===== config.mk =====
export PLATFORM = asap7
export DESIGN_NAME = spi_target
export DESIGN_NICKNAME = d
export VERILOG_FILES = /design/src/rtl/spi_target.sv
export SDC_FILE = /design/constraint.sdc
export NUM_CORES = 1
export LEC_CHECK = 0
export BUFFER_PORTS_ARGS = -buffer_cell BUFx2_ASAP7_75t_R
export CAP_MARGIN = 20
export CORE_AREA = 1.5 1.5 11.1 11.3
export CORNER = BC
export DETAILED_ROUTE_END_ITERATION = 16
export DIE_AREA = 0 0 12.6 12.8
export SLEW_MARGIN = 10
export SYNTH_ARGS = -nofsm -noshare
export SYNTH_HDL_FRONTEND = slang
export SYNTH_SLANG_ARGS = --single-unit

===== constraint.sdc =====
# times in ps, capacitances in fF
create_clock -name i_clk -period 171 [get_ports i_clk]
set_clock_uncertainty 10 [all_clocks]
set_input_delay 34.2 -clock i_clk [delete_from_list [all_inputs] [get_ports i_clk]]
set_output_delay 34.2 -clock i_clk [all_outputs]
set_load 2 [all_outputs]

===== src/rtl/spi_target.sv =====
// SPI mode-0 target: pins are oversampled in the clk domain and bridged to byte
// valid/ready streams, with a one-entry TX holding register and sticky error flags.
module spi_target #(
    parameter int         SYNC_STAGES = 2,
    parameter logic [7:0] FILL_BYTE   = 8'hFF
) (
    input  logic       i_clk,
    input  logic       i_reset,
    input  logic       i_spi_sck,
    input  logic       i_spi_ss,
    input  logic       i_spi_si,
    output logic       o_spi_so,
    output logic       o_spi_so_oe,
    output logic       o_rx_valid,
    output logic [7:0] o_rx_data,
    output logic       o_rx_first,
    input  logic       i_rx_ready,
    input  logic       i_tx_valid,
    input  logic [7:0] i_tx_data,
    output logic       o_tx_ready,
    output logic       o_frame_start,
    output logic       o_frame_end,
    output logic       o_rx_overflow,
    output logic       o_tx_underrun
);

    typedef enum logic [1:0] {WAIT_IDLE, IDLE, ACTIVE} state_t;

    state_t                 r_state;
    logic [SYNC_STAGES-1:0] r_sck_sync;
    logic [SYNC_STAGES-1:0] r_ss_sync;
    logic [SYNC_STAGES-1:0] r_si_sync;
    logic                   r_sck_d;
    logic                   r_ss_d;
    logic [2:0]             r_bit_cnt;
    logic                   r_first;
    logic [7:0]             r_hold;
    logic [6:0]             r_tx_shift;
    logic [6:0]             r_rx_shift;

    logic       w_sck;
    logic       w_ss;
    logic       w_si;
    logic       w_ss_rise;
    logic       w_ss_fall;
    logic       w_start;
    logic       w_end;
    logic       w_sck_rise_act;
    logic       w_sck_fall_act;
    logic       w_tx_load;
    logic       w_rx_done;
    logic       w_hold_wr;
    logic [7:0] w_load_byte;
    logic [7:0] w_rx_byte;

    assign w_sck = r_sck_sync[SYNC_STAGES-1];
    assign w_ss  = r_ss_sync[SYNC_STAGES-1];
    assign w_si  = r_si_sync[SYNC_STAGES-1];

    assign w_ss_rise      = w_ss & ~r_ss_d;
    assign w_ss_fall      = ~w_ss & r_ss_d;
    assign w_start        = (r_state == IDLE) && w_ss_fall;
    assign w_end          = (r_state == ACTIVE) && w_ss_rise;
    // A deselect in the same cycle as an SCK edge wins over the edge.
    assign w_sck_rise_act = (r_state == ACTIVE) && !w_ss_rise && w_sck && !r_sck_d;
    assign w_sck_fall_act = (r_state == ACTIVE) && !w_ss_rise && !w_sck && r_sck_d;
    assign w_tx_load      = w_start || (w_sck_fall_act && (r_bit_cnt == 3'd0));
    assign w_rx_done      = w_sck_rise_act && (r_bit_cnt == 3'd7);
    assign w_hold_wr      = i_tx_valid && o_tx_ready;
    assign w_load_byte    = o_tx_ready ? FILL_BYTE : r_hold;
    assign w_rx_byte      = {r_rx_shift, w_si};

    // Synchronised ss resets low so a master already mid-frame is never joined.
    always_ff @(posedge i_clk) begin
        if (i_reset) begin
            r_sck_sync <= '0;
            r_ss_sync  <= '0;
            r_sck_d    <= 1'b0;
            r_ss_d     <= 1'b0;
        end else begin
            r_sck_sync <= {r_sck_sync[SYNC_STAGES-2:0], i_spi_sck};
            r_ss_sync  <= {r_ss_sync[SYNC_STAGES-2:0], i_spi_ss};
            r_sck_d    <= w_sck;
            r_ss_d     <= w_ss;
        end
    end

    always_ff @(posedge i_clk) begin
        r_si_sync <= {r_si_sync[SYNC_STAGES-2:0], i_spi_si};
        if (w_hold_wr)
            r_hold <= i_tx_data;
        if (w_tx_load)
            r_tx_shift <= w_load_byte[6:0];
        else if (w_sck_fall_act)
            r_tx_shift <= {r_tx_shift[5:0], 1'b0};
        if (w_sck_rise_act)
            r_rx_shift <= w_rx_byte[6:0];
    end

    always_ff @(posedge i_clk) begin
        if (i_reset) begin
            r_state       <= WAIT_IDLE;
            o_spi_so      <= 1'b1;
            o_spi_so_oe   <= 1'b0;
            o_rx_valid    <= 1'b0;
            o_rx_data     <= 8'h00;
            o_rx_first    <= 1'b0;
            o_tx_ready    <= 1'b1;
            o_frame_start <= 1'b0;
            o_frame_end   <= 1'b0;
            o_rx_overflow <= 1'b0;
            o_tx_underrun <= 1'b0;
            r_bit_cnt     <= 3'd0;
            r_first       <= 1'b0;
        end else begin
            o_frame_start <= w_start;
            o_frame_end   <= w_end;

            // A write into an empty register and a load in the same cycle leaves it full.
            if (w_hold_wr)
                o_tx_ready <= 1'b0;
            else if (w_tx_load)
                o_tx_ready <= 1'b1;
            if (w_tx_load && o_tx_ready)
                o_tx_underrun <= 1'b1;

            if (w_rx_done) begin
                if (o_rx_valid && !i_rx_ready) begin
                    o_rx_overflow <= 1'b1;
                end else begin
                    o_rx_valid <= 1'b1;
                    o_rx_data  <= w_rx_byte;
                    o_rx_first <= r_first;
                end
            end else if (o_rx_valid && i_rx_ready) begin
                o_rx_valid <= 1'b0;
            end

            case (r_state)
                WAIT_IDLE: begin
                    if (w_ss)
                        r_state <= IDLE;
                end
                IDLE: begin
                    if (w_ss_fall) begin
                        o_spi_so_oe <= 1'b1;
                        o_spi_so    <= w_load_byte[7];
                        r_bit_cnt   <= 3'd0;
                        r_first     <= 1'b1;
                        r_state     <= ACTIVE;
                    end
                end
                ACTIVE: begin
                    if (w_ss_rise) begin
                        o_spi_so_oe <= 1'b0;
                        o_spi_so    <= 1'b1;
                        r_bit_cnt   <= 3'd0;
                        r_state     <= IDLE;
                    end else begin
                        if (w_sck_rise_act) begin
                            r_bit_cnt <= r_bit_cnt + 3'd1;
                            if (r_bit_cnt == 3'd7)
                                r_first <= 1'b0;
                        end
                        if (w_sck_fall_act)
                            o_spi_so <= (r_bit_cnt == 3'd0) ? w_load_byte[7] : r_tx_shift[6];
                    end
                end
                default: r_state <= WAIT_IDLE;
            endcase
        end
    end

endmodule


======== After elaboration in Yosys (flattened, before gate mapping) ========
Cells that the tools add are included.
word-level totals
  register bits after elaboration ......... 53
  bits of input ports ..................... 15
  output and inout port bits .............. 17
  logic and storage cells ................. 99
cells by class
  $add $sub $neg .......................... 1
  equality and inequality tests ........... 12
  mux-type cells .......................... 28
  bitwise operators ....................... 5
  reductions and logical operators ........ 32
operators by type and width
  operator                                                               count
  1-bit 2-to-1 mux                                                       14
  7-bit 2-to-1 mux                                                       2
  1-bit logical AND                                                      13
  2-bit inequality test, second input constant                           6
  3-bit AND reduction                                                    4
  3-bit 2-to-1 mux                                                       3
  8-bit 2-to-1 mux                                                       1
  2-bit nonzero test                                                     4
  2-bit 2-to-1 mux                                                       3
  3-bit inequality test, second input constant                           2
  1-bit one-hot mux with 2 select lines                                  3
  2-bit one-hot mux with 3 select lines                                  1
  3-bit one-hot mux with 2 select lines                                  1
  2-bit AND reduction                                                    3
  5-bit AND reduction                                                    1
  1-bit zero test                                                        4
  3-bit by 1-bit adder with 3-bit output, second input constant          1
  3-bit equality test, second input constant                             1
  3-bit zero test                                                        1
  1-bit NOT                                                              3
  1-bit bitwise AND                                                      2
  2-bit by 1-bit equality test with 1-bit output, second input constant  1
  2-bit equality test, second input constant                             1
  2-bit zero test                                                        1
  other kinds (2)                                                        2

======== Longest topological paths before layout ========
Gate-level depths: netlist of the first run.
  depth in word-level cells ............... 10
  mapped depth ............................ 7
  gate-level depth less buffers ........... 4

======== Least setup slack after synthesis of the first run ========
Ideal clock, no wire load.
  path kind ............................... reg2reg
  from .................................... reg r_ss_sync[1]
  to ...................................... reg r_tx_shift[1]
  data arrival time ....................... 153.5 ps
  required time ........................... 145.9 ps
  path slack .............................. -7.6 ps
  stages on the path, launching flop included .. 6
  period minus slack after synthesis ...... 178.6 ps
  cell sequence ........................... DFFHQNx1 -> INVx4 -> OR4x2 -> BUFx6f -> OAI21x1 -> AO31x2
between the ends
  longest elaborated chain between the ends .. 8
RTL lines
  item                                                           line  RTL
  start, declared                                                31    logic [SYNC_STAGES-1:0] r_ss_sync;
  start signal, assigned                                         82    r_ss_sync <= {r_ss_sync[SYNC_STAGES-2:0], i_spi_ss};
  1-bit bitwise AND                                              60    assign w_ss_rise = w_ss & ~r_ss_d;
  1-bit zero test                                                66    assign w_sck_fall_act = (r_state == ACTIVE) && !w_ss_rise && !w_sck && r_sck_d;
  1-bit logical AND (3 in a row)                                 66
  1-bit logical AND                                              67    assign w_tx_load = w_start || (w_sck_fall_act && (r_bit_cnt == 3'd0));
  1-bit logical OR                                               67
  7-bit 2-to-1 mux / 2-bit nonzero test (equally long branches)  -
  end signal, assigned                                           93    r_tx_shift <= w_load_byte[6:0];
  end signal, assigned                                           95    r_tx_shift <= {r_tx_shift[5:0], 1'b0};
  end, declared                                                  38    logic [6:0] r_tx_shift;
Several ways; a longest one is shown, not always the timed one.
A chain may end at the register's enable or synchronous reset.

======== Worst setup path after layout of the first run ========
  from .................................... reg r_state[1]
  to ...................................... reg o_rx_data[2]
between the ends
  longest elaborated chain between the ends .. 6
RTL lines
  item                            line  RTL
  start, declared                 29    state_t r_state;
  start signal, assigned          102   r_state <= WAIT_IDLE;
  start signal, assigned          142   r_state <= IDLE;
  start signal, assigned          150   r_state <= ACTIVE;
  2-bit equality test             65    assign w_sck_rise_act = (r_state == ACTIVE) && !w_ss_rise && w_sck && !r_sck_d;
  1-bit logical AND (3 in a row)  65
  1-bit logical AND               68    assign w_rx_done = w_sck_rise_act && (r_bit_cnt == 3'd7);
  2-bit AND reduction (no line)   -
  end signal, assigned            132   o_rx_data <= w_rx_byte;
  end, declared                   15    output logic [7:0] o_rx_data,
No other way between the ends.

==> flow_metrics.py, run 1 <==
metrics = {
    "status": {
        "outcome": "finished with violations",
        "violations": "negative setup slack",
    },
    "cts": {
        "htreeDepth": 2,
        "cts_tree": "done",
        "cts_buffer_depth": 2,
        "clk_latency_ps": 44,
        "cts_buffers": 5,
        "clock_sinks": 53,
        "root_buffer": "BUFx2",
        "cts.clk_slew.worst_paths_ps": 38,
    },
    "synth": {
        "synth_area_leaders": "DFFHQNx1 44%, AOI211x1 4.9%, INVx1 4.1%",
        "yosysWarnings": 1,
        "synth_top_area_cell": "DFFHQNx1",
        "post-synth-top-count-cell": "DFFHQNx1",
        "ys.flop_type": "DFFHQNx1",
        "synthArstFlopShare_pct": 0,
        "syn_area_um2": 35.50,
        "syn-instance-count": 249,
        "yosysSeqAreaShare_pct": 43.53,
        "synth-seq-cells": 53,
        "synth_commonest_cells": "53 x DFFHQNx1, 33 x INVx1, 16 x AO21x1",
        "avgSynthCellArea_um2": 0.1426,
        "synth_top_area_share_pct": 43.53,
        "synth_cell_type_count": 33,
        "syn_nets": 264,
    },
    "pwr": {
        "power.leakage_nw": 28.62,
        "power_density_nw_per_um2": 22510,
        "peakVddDrop_v": 0.005767,
        "power_mw": 1.008,
    },
    "detailed_routing": {
        "drc": 0,
        "vias": 2480,
        "avgRoutedWirePerCell_um": 1.650,
        "ant_nets": 0,
        "drtIter0Drc": 71,
        "wirelength_um": 660,
        "firstDrtPassIters": 2,
        "avgViaCountPerCell": 6.200,
    },
    "critical_path": {
        "cp_max_fo": 9,
        "worstSetupStartpointType": "flop",
        "critPathKind": "flop to flop",
        "required_ps": 194,
        "slowest_delay_ps": 46,
        "crit_arrival_ps": 197,
        "worstSetupEndpointType": "flop",
        "path_cells": "BUFx3, AO211x2, OR5x1, BUFx6f, AOI211x1",
        "critPathSlowestCell": "DFFHQNx1",
    },
    "sta": {
        "min_period_over_period_pct": 101.5,
        "timing.final.ws_setup_ps": -2.636,
        "setup_viol_count_final": 10,
        "whs_ps": 1.801,
        "maxSlewHeadroom_pct": 75.88,
        "max_freq_mhz": 5759,
        "period_minus_slack_ps": 173.6,
        "maxSlewViolCount": 0,
        "rsz0062_at_grt": "yes",
        "worst_slew_pin_slew_ps": 77.19,
        "finalHoldViolCount": 0,
    },
    "floorplanning": {
        "core_um2": 90.32,
        "initial_core_util_pct": 39.31,
        "fp.dieH_um": 12.80,
        "num_rows": 35,
        "ios": 32,
        "die_w_um": 12.60,
        "fp.dieArea_um2": 161.3,
    },
    "global_routing": {
        "grt_overflow_total": 0,
        "grt_util_all_layers_pct": 4.778,
        "grt_pass1_wl_um": 1029,
        "grt_pass1_vias": 2375,
        "grt_start_max_net_pins": 21,
    },
    "placement": {
        "placed_cells": 360,
        "gp_congestion": 0.5231,
        "dpl.hpwl_um": 444.9,
        "postPlaceCellArea_um2": 40.77,
        "port_buffers": 31,
    },
    "worst_hold_path": {
        "hold_path.class": "primary input to flop",
    },
    "finish": {
        "diodes": 0,
        "stdcell_count": 400,
        "syn2layout_area_growth_pct": 26.12,
        "design_area_um2": 44.78,
        "fin_util_pct": 49.57,
        "final.fill_count": 433,
        "multiInputGateArea_um2": 17.19,
        "final_nets": 344,
        "drive_gt1_share_pct": 46.36,
        "regArea_um2": 15.51,
    },
    "run": {
        "drv_cap": 0,
    },
}
[worst max-delay path, delay by kind of cell (launching register included)]
family | cells | cell delay (ps)
DFF | 1 | 46
buffers and inverters | 2 | 37
AOI/OAI and AO/OA | 2 | 36
and+or+nand+nor | 1 | 32
[metal layers]
metal / wire [um] / up-vias / track usage, % / part of all wire (%)
M7: 0 / - / 0 / 0
M6: 0 / 0 / 0 / 0
M5: 33 / 0 / 1.819 / 5.0
M4: 40 / 27 / 1.886 / 6.1
M3: 305 / 95 / 9.373 / 46
M2: 280 / 1321 / 10.24 / 42
M1: - / 1037 / - / -
[registers in the layout, indices dropped and copies added (netlist names), 2 cells and up]
name        count
r_state         2
o_rx_data       8
r_sck_sync      2
r_tx_shift      7
r_rx_shift      7
r_hold          8
r_bit_cnt       3
r_ss_sync       2
r_si_sync       2
[cell type report]
class | count | area share (%)
well taps | 70 | 4.559
clock inverters | 2 | 0.3908
inverters | 36 | 3.745
repair buffers | 88 | 16.48
multi-input cells | 145 | 38.39
flip-flops and latches | 53 | 34.65
clock buffers | 6 | 1.791
[per-stage QoR]
stage,worst slack (ps),setup TNS [ps]
floorplan,-1.925,-4.407
detailed placement,-7.826,-52.60
global placement,-4.641,-21.57
finish,-2.636,-10.67
CTS,-5.433,-50.75
global route,-6.102,-66.24
[report_power, final]
| part | internal [mW] | total, mW | switching (mW) |
|---|---|---|---|
| sequential | 0.522 | 0.546 | 0.0242 |
| clock | 0.128 | 0.291 | 0.163 |
| combinational | 0.0984 | 0.170 | 0.0717 |
| total | 0.748 | 1.01 | 0.259 |
[worst paths after layout]
path	start	slack [ps]	cells past startpoint	endpoint
worst max-delay path	r_state[1]	-3	5	o_rx_data[2]
worst min-delay path	i_tx_data[3]	2	3	r_hold[3]
worst min register to register	r_si_sync[0]	20	1	r_si_sync[1]
worst max register to register	r_state[1]	-3	5	o_rx_data[2]
[placed cells by master, fill, tap and decap left out, types with 10 or more instances in the layout]
cell type / Yosys / layout
BUFx2: 7 / 57
DFFHQNx1: 53 / 49
INVx1: 33 / 32
BUFx3: 4 / 28
AO21x1: 16 / 16
OA211x2: 12 / 13
NOR2x1: 12 / 12
AND3x1: 13 / 11
AND5x1: 11 / 11
AND2x2: 10 / 10
AOI211x1: 10 / 10
[cell families after synthesis]
logic type / share of synthesized area, %
simple gates: 19.14
compound gates: 27.76
flops: 43.53
buf+inv: 9.569
[timing repair]
action                                  in CTS  in global routing
resized for setup                            2                  6
endpoints found under the setup margin      22                 26
gates cloned                                 1                  2
setup buffers                                3                  7
hold endpoints to repair                    11                  7
pin swaps                                   10                 12
hold buffers                                13                  7
Note: power is estimated with default switching activity, not from simulation.
==> inputs of run 2 (changes only) <==
RECOVER_POWER = 100   (was unset)
==> run 2 against run 1 <==
Compared with the run above:
- the run still ends with negative setup slack unresolved
- via count about the same
- final area is essentially flat
- final cell count stayed put
- sequential cell count unchanged
- die area unchanged
- core utilization hardly changed
- clock power about the same
- critical path type unchanged
==> flow_metrics.py, run 2 (synthesis gave the netlist of run 1 again) <==
metrics = {
    "finish": {
        "syn2layout_area_growth_pct": 26.08,
        "final_common_cell": "BUFx2",
        "largestRegisters": "o_rx_data: 8 flops, r_hold: 8 flops",
        "final_nets": 344,
        "drive_gt1_share_pct": 46.36,
        "stdcell_count": 400,
        "diodes": 0,
        "fin_util_pct": 49.56,
        "final_cell_mix": "58 x BUFx2, 49 x DFFHQNx1, 32 x INVx1",
        "design_area_um2": 44.76,
    },
    "global_routing": {
        "grt_start_max_net_pins": 21,
        "grt_util_all_layers_pct": 4.778,
        "grt_pass1_vias": 2375,
        "grt_overflow_total": 0,
        "grt_pass1_wl_um": 1029,
    },
    "cts": {
        "clock_sinks": 53,
        "cts_buffer_depth": 2,
        "cts_buffers": 5,
        "clk_latency_ps": 44,
        "cts.clk_slew.worst_paths_ps": 38,
        "htreeDepth": 2,
        "cts_tree": "done",
        "root_buffer": "BUFx2",
    },
    "floorplanning": {
        "initial_core_util_pct": 39.31,
        "fp.dieArea_um2": 161.3,
        "core_um2": 90.32,
        "ios": 32,
        "die_w_um": 12.60,
        "fp.dieH_um": 12.80,
        "num_rows": 35,
    },
    "detailed_routing": {
        "drc": 0,
        "ant_nets": 0,
        "wl_m3_um": 305,
        "wl_m2_um": 280,
        "avgViaCountPerCell": 6.195,
        "wl_m4_um": 40,
        "avgRoutedWirePerCell_um": 1.650,
        "wirelength_um": 660,
        "vias": 2478,
        "firstDrtPassIters": 2,
        "drtIter0Drc": 71,
    },
    "sta": {
        "setup_viol_count_final": 10,
        "timing.final.ws_setup_ps": -2.573,
        "max_freq_mhz": 5761,
        "rsz0062_at_grt": "yes",
        "period_minus_slack_ps": 173.6,
        "maxSlewViolCount": 0,
        "min_period_over_period_pct": 101.5,
        "worst_slew_pin_slew_ps": 77.24,
        "maxSlewHeadroom_pct": 75.86,
        "finalHoldViolCount": 0,
        "finalSetupTns_ps": -9.842,
        "whs_ps": 1.801,
    },
    "critical_path": {
        "worst_path_dominant_cell_family": "flip-flops",
        "crit_start": "r_state[1]",
        "worstSetupEndpointType": "flop",
        "crit_buf_inv": 2,
        "critPathSlowestCell": "DFFHQNx1",
        "crit_arrival_ps": 197,
        "critPathKind": "flop to flop",
        "slowest_delay_ps": 46,
        "cp_max_fo": 9,
        "required_ps": 194,
        "path_cells": "BUFx3, AO211x2, OR5x1, BUFx6f, AOI211x1",
        "worstSetupStartpointType": "flop",
        "rr_startpoint": "r_state[1]",
    },
    "run": {
        "drv_cap": 0,
    },
    "status": {
        "violations": "negative setup slack",
        "outcome": "finished with violations",
    },
    "placement": {
        "gp_congestion": 0.5231,
        "postPlaceCellArea_um2": 40.77,
        "port_buffers": 31,
        "placed_cells": 360,
        "place_ws_ps": -7.826,
        "dpl.hpwl_um": 444.9,
    },
    "worst_hold_path": {
        "hold_path.class": "primary input to flop",
        "min_from": "i_tx_data[3]",
    },
    "pwr": {
        "power_density_nw_per_um2": 22510,
        "power_mw": 1.007,
        "peakVddDrop_v": 0.005767,
        "power.leakage_nw": 28.58,
    },
}
[run 2: changes by cell type in the layout (fill, tap and decap cells not counted)]
cell   delta
BUFx3     -1
BUFx2     +1
[run 2: worst register-to-register path: cells and delay by family (launching register included)]
| kind | cells | stage delay (ps) |
|---|---|---|
| DFF | 1 | 46 |
| AOI/OAI and AO/OA | 2 | 38 |
| buffers and inverters | 2 | 37 |
| and+or+nand+nor | 1 | 33 |
[run 2: final cells by class]
class	instances	area, um^2
Clock buffer	6	0.8019
Sequential cell	53	15.51
Clock inverter	2	0.1750
Inverter	36	1.677
Fill cell	432	45.56
Tap cell	70	2.041
Multi-Input combinational cell	145	17.19
Timing Repair Buffer	88	7.363
[run 2: what timing repair did]
action	in CTS	in global routing
pin swaps	10	12
endpoints found under the hold margin	11	7
setup buffers	3	7
endpoints found under the setup margin	22	26
resized for setup	2	6
hold buffers	13	7
gates cloned	1	2
[run 2: metal layers]
layer	vias up	share of wire, %	GRT usage, %
M7	-	0	0
M6	0	0	0
M5	0	5.0	1.819
M4	27	6.1	1.886
M3	95	46	9.373
M2	1319	42	10.24
M1	1037	-	-
[run 2: path summary, 6_finish.rpt]
| path | end | slack [ps] | cells after the start |
|---|---|---|---|
| max | o_rx_data[2] | -3 | 5 |
| min | r_hold[3] | 2 | 3 |
| max reg2reg | o_rx_data[2] | -3 | 5 |
| min reg2reg | r_si_sync[1] | 20 | 1 |
[run 2: power by group]
part | leakage (nW) | internal, mW | switching (mW)
Clock | 0.805 | 0.128 | 0.163
Combinational | 19.4 | 0.0983 | 0.0717
Sequential | 8.37 | 0.522 | 0.0241
==> inputs of run 3 (changes only) <==
CTS_CLUSTER_DIAMETER = 50   (was unset)
PLACE_DENSITY = 0.68   (was unset)
SKIP_LAST_GASP = 1   (was unset)
==> run 3 against run 2 <==
Compared with the run above:
- the flow still finishes with violations (negative setup slack)
- wire length fell by 3.8%
- power shrank 4.4%
- sequential power barely moved
- global-route usage rose by 0.12 points
==> flow_metrics.py, run 3 (synthesis gave the netlist of run 1 again) <==
metrics = {
    "cts": {
        "cts.clk_slew.worst_paths_ps": 35,
        "cts_buffers": 5,
        "cts_tree": "done",
        "cts_buffer_depth": 2,
        "clock_sinks": 53,
        "root_buffer": "BUFx2",
        "clk_latency_ps": 44,
        "htreeDepth": 2,
    },
    "finish": {
        "syn2layout_area_growth_pct": 24.27,
        "stdcell_count": 400,
        "fin_util_pct": 48.85,
        "final_cell_mix": "59 x BUFx2, 49 x DFFHQNx1, 32 x INVx1",
        "final_nets": 344,
        "drive_gt1_share_pct": 45.45,
        "largestRegisters": "o_rx_data: 8 flops, r_hold: 8 flops",
        "diodes": 0,
        "final_common_cell": "BUFx2",
        "final.fill_count": 444,
    },
    "detailed_routing": {
        "wl_m3_um": 298,
        "wirelength_um": 635,
        "avgRoutedWirePerCell_um": 1.588,
        "vias": 2457,
        "firstDrtPassIters": 2,
        "wl_m2_um": 264,
        "drc": 0,
        "ant_nets": 0,
        "drtIter0Drc": 77,
        "avgViaCountPerCell": 6.143,
        "wl_m4_um": 44,
    },
    "sta": {
        "finalSetupTns_ps": -31.40,
        "timing.final.ws_setup_ps": -4.660,
        "max_freq_mhz": 5693,
        "min_period_over_period_pct": 102.7,
        "setup_viol_count_final": 17,
        "finalHoldViolCount": 0,
        "maxSlewViolCount": 0,
        "period_minus_slack_ps": 175.7,
        "maxSlewHeadroom_pct": 76.17,
        "rsz0062_at_grt": "yes",
        "worst_slew_pin_slew_ps": 76.24,
    },
    "placement": {
        "dpl.hpwl_um": 446.8,
        "port_buffers": 31,
        "placed_cells": 360,
        "place_ws_ps": -5.326,
        "gp_congestion": 0.5262,
    },
    "global_routing": {
        "grt_pass1_vias": 2331,
        "grt_overflow_total": 0,
        "grt_pass1_wl_um": 1050,
        "grt_util_all_layers_pct": 4.895,
        "grt_start_max_net_pins": 18,
    },
    "critical_path": {
        "cp_max_fo": 7,
        "r2r_end": "r_bit_cnt[1]",
        "reg2regPathDepth": 6,
        "crit_arrival_ps": 202,
        "worstSetupEndpointType": "flop",
        "ff2ff_setup_slack_ps": -5,
        "required_ps": 197,
        "critPathKind": "flop to flop",
        "rr_startpoint": "r_state[1]",
        "worstSetupStartpointType": "flop",
    },
    "floorplanning": {
        "num_rows": 35,
        "core_um2": 90.32,
        "initial_core_util_pct": 39.31,
        "fp.dieArea_um2": 161.3,
        "die_w_um": 12.60,
        "ios": 32,
        "fp.dieH_um": 12.80,
    },
    "status": {
        "violations": "negative setup slack",
        "outcome": "finished with violations",
    },
    "worst_hold_path": {
        "min_from": "i_tx_data[3]",
        "hold_path.class": "primary input to flop",
        "hold_depth": 3,
        "min_to": "r_hold[3]",
    },
    "pwr": {
        "power.leakage_nw": 27.92,
        "power_density_nw_per_um2": 21830,
        "peakVddDrop_v": 0.005686,
    },
    "run": {
        "drv_cap": 0,
    },
}
## run 3: cell types whose count changed in the layout (fill, tap and decap cells not counted), sizes merged
cell / before / now
BUF: 94 / 96
INV: 38 / 37
OA211: 13 / 12
## run 3: per-stage QoR
stage	power, mW	area (um^2)	hold slack, ps
finish	0.9629	44.12	2.991
global route	0.9916	44.12	0.08043
CTS	0.9636	43.42	0.05537
detailed placement	0.7150	40.71	18.64
global placement	0.7132	40.71	18.54
floorplan	0.6892	35.55	15.00
## run 3: how the worst max path moves through the flow
stage / to / startpoint / slack [ps]
final: r_bit_cnt[1] / r_state[1] / -5
after global routing: o_rx_data[5] / r_state[0] / -10
after CTS: o_rx_data[3] / r_state[1] / -3
after detailed placement: r_tx_shift[1] / r_ss_d / -5
after global placement: r_tx_shift[1] / r_ss_sync[1] / -3
after floorplan: r_tx_shift[1] / r_ss_sync[1] / -2
## run 3: metal layers
metal | global-route usage [%] | up-vias
M7 | 0 | -
M6 | 0 | 0
M5 | 1.591 | 2
M4 | 1.959 | 31
M3 | 9.485 | 105
M2 | 10.85 | 1284
M1 | - | 1035
## run 3: power by group
group,switching (mW),internal [mW],leakage [nW]
Combinational,0.0724,0.0955,19.0
Sequential,0.0226,0.522,8.36
Clock,0.157,0.0937,0.587
Total,0.252,0.711,27.9
## run 3: critical path, cell delays in order (launching register included)
cell and delay, ps:
DFFHQNx1 43, BUFx3 17, INVx3 6, OA211x2 30
BUFx3 18, AND4x1 24, OA31x2 19
## run 3: cell type report
| cell class | count | area [um^2] | share of cell area [%] |
|---|---|---|---|
| sequential | 53 | 15.51 | 35.16 |
| tap | 70 | 2.041 | 4.627 |
| inverter | 36 | 1.691 | 3.833 |
| clock inverter | 1 | 0.1166 | 0.2644 |
| multi-input combinational | 144 | 16.81 | 38.10 |
| timing repair buffer | 89 | 7.275 | 16.49 |
| clock buffer | 7 | 0.6707 | 1.520 |
## run 3: what timing repair did
item | CTS | global route
gates resized for setup | 4 | 3
setup buffers | 8 | 2
gates cloned | 2 | 1
setup endpoints to repair | 20 | 29
hold buffers | 13 | 6
hold endpoints to repair | 11 | 6
pin swaps | 4 | 4
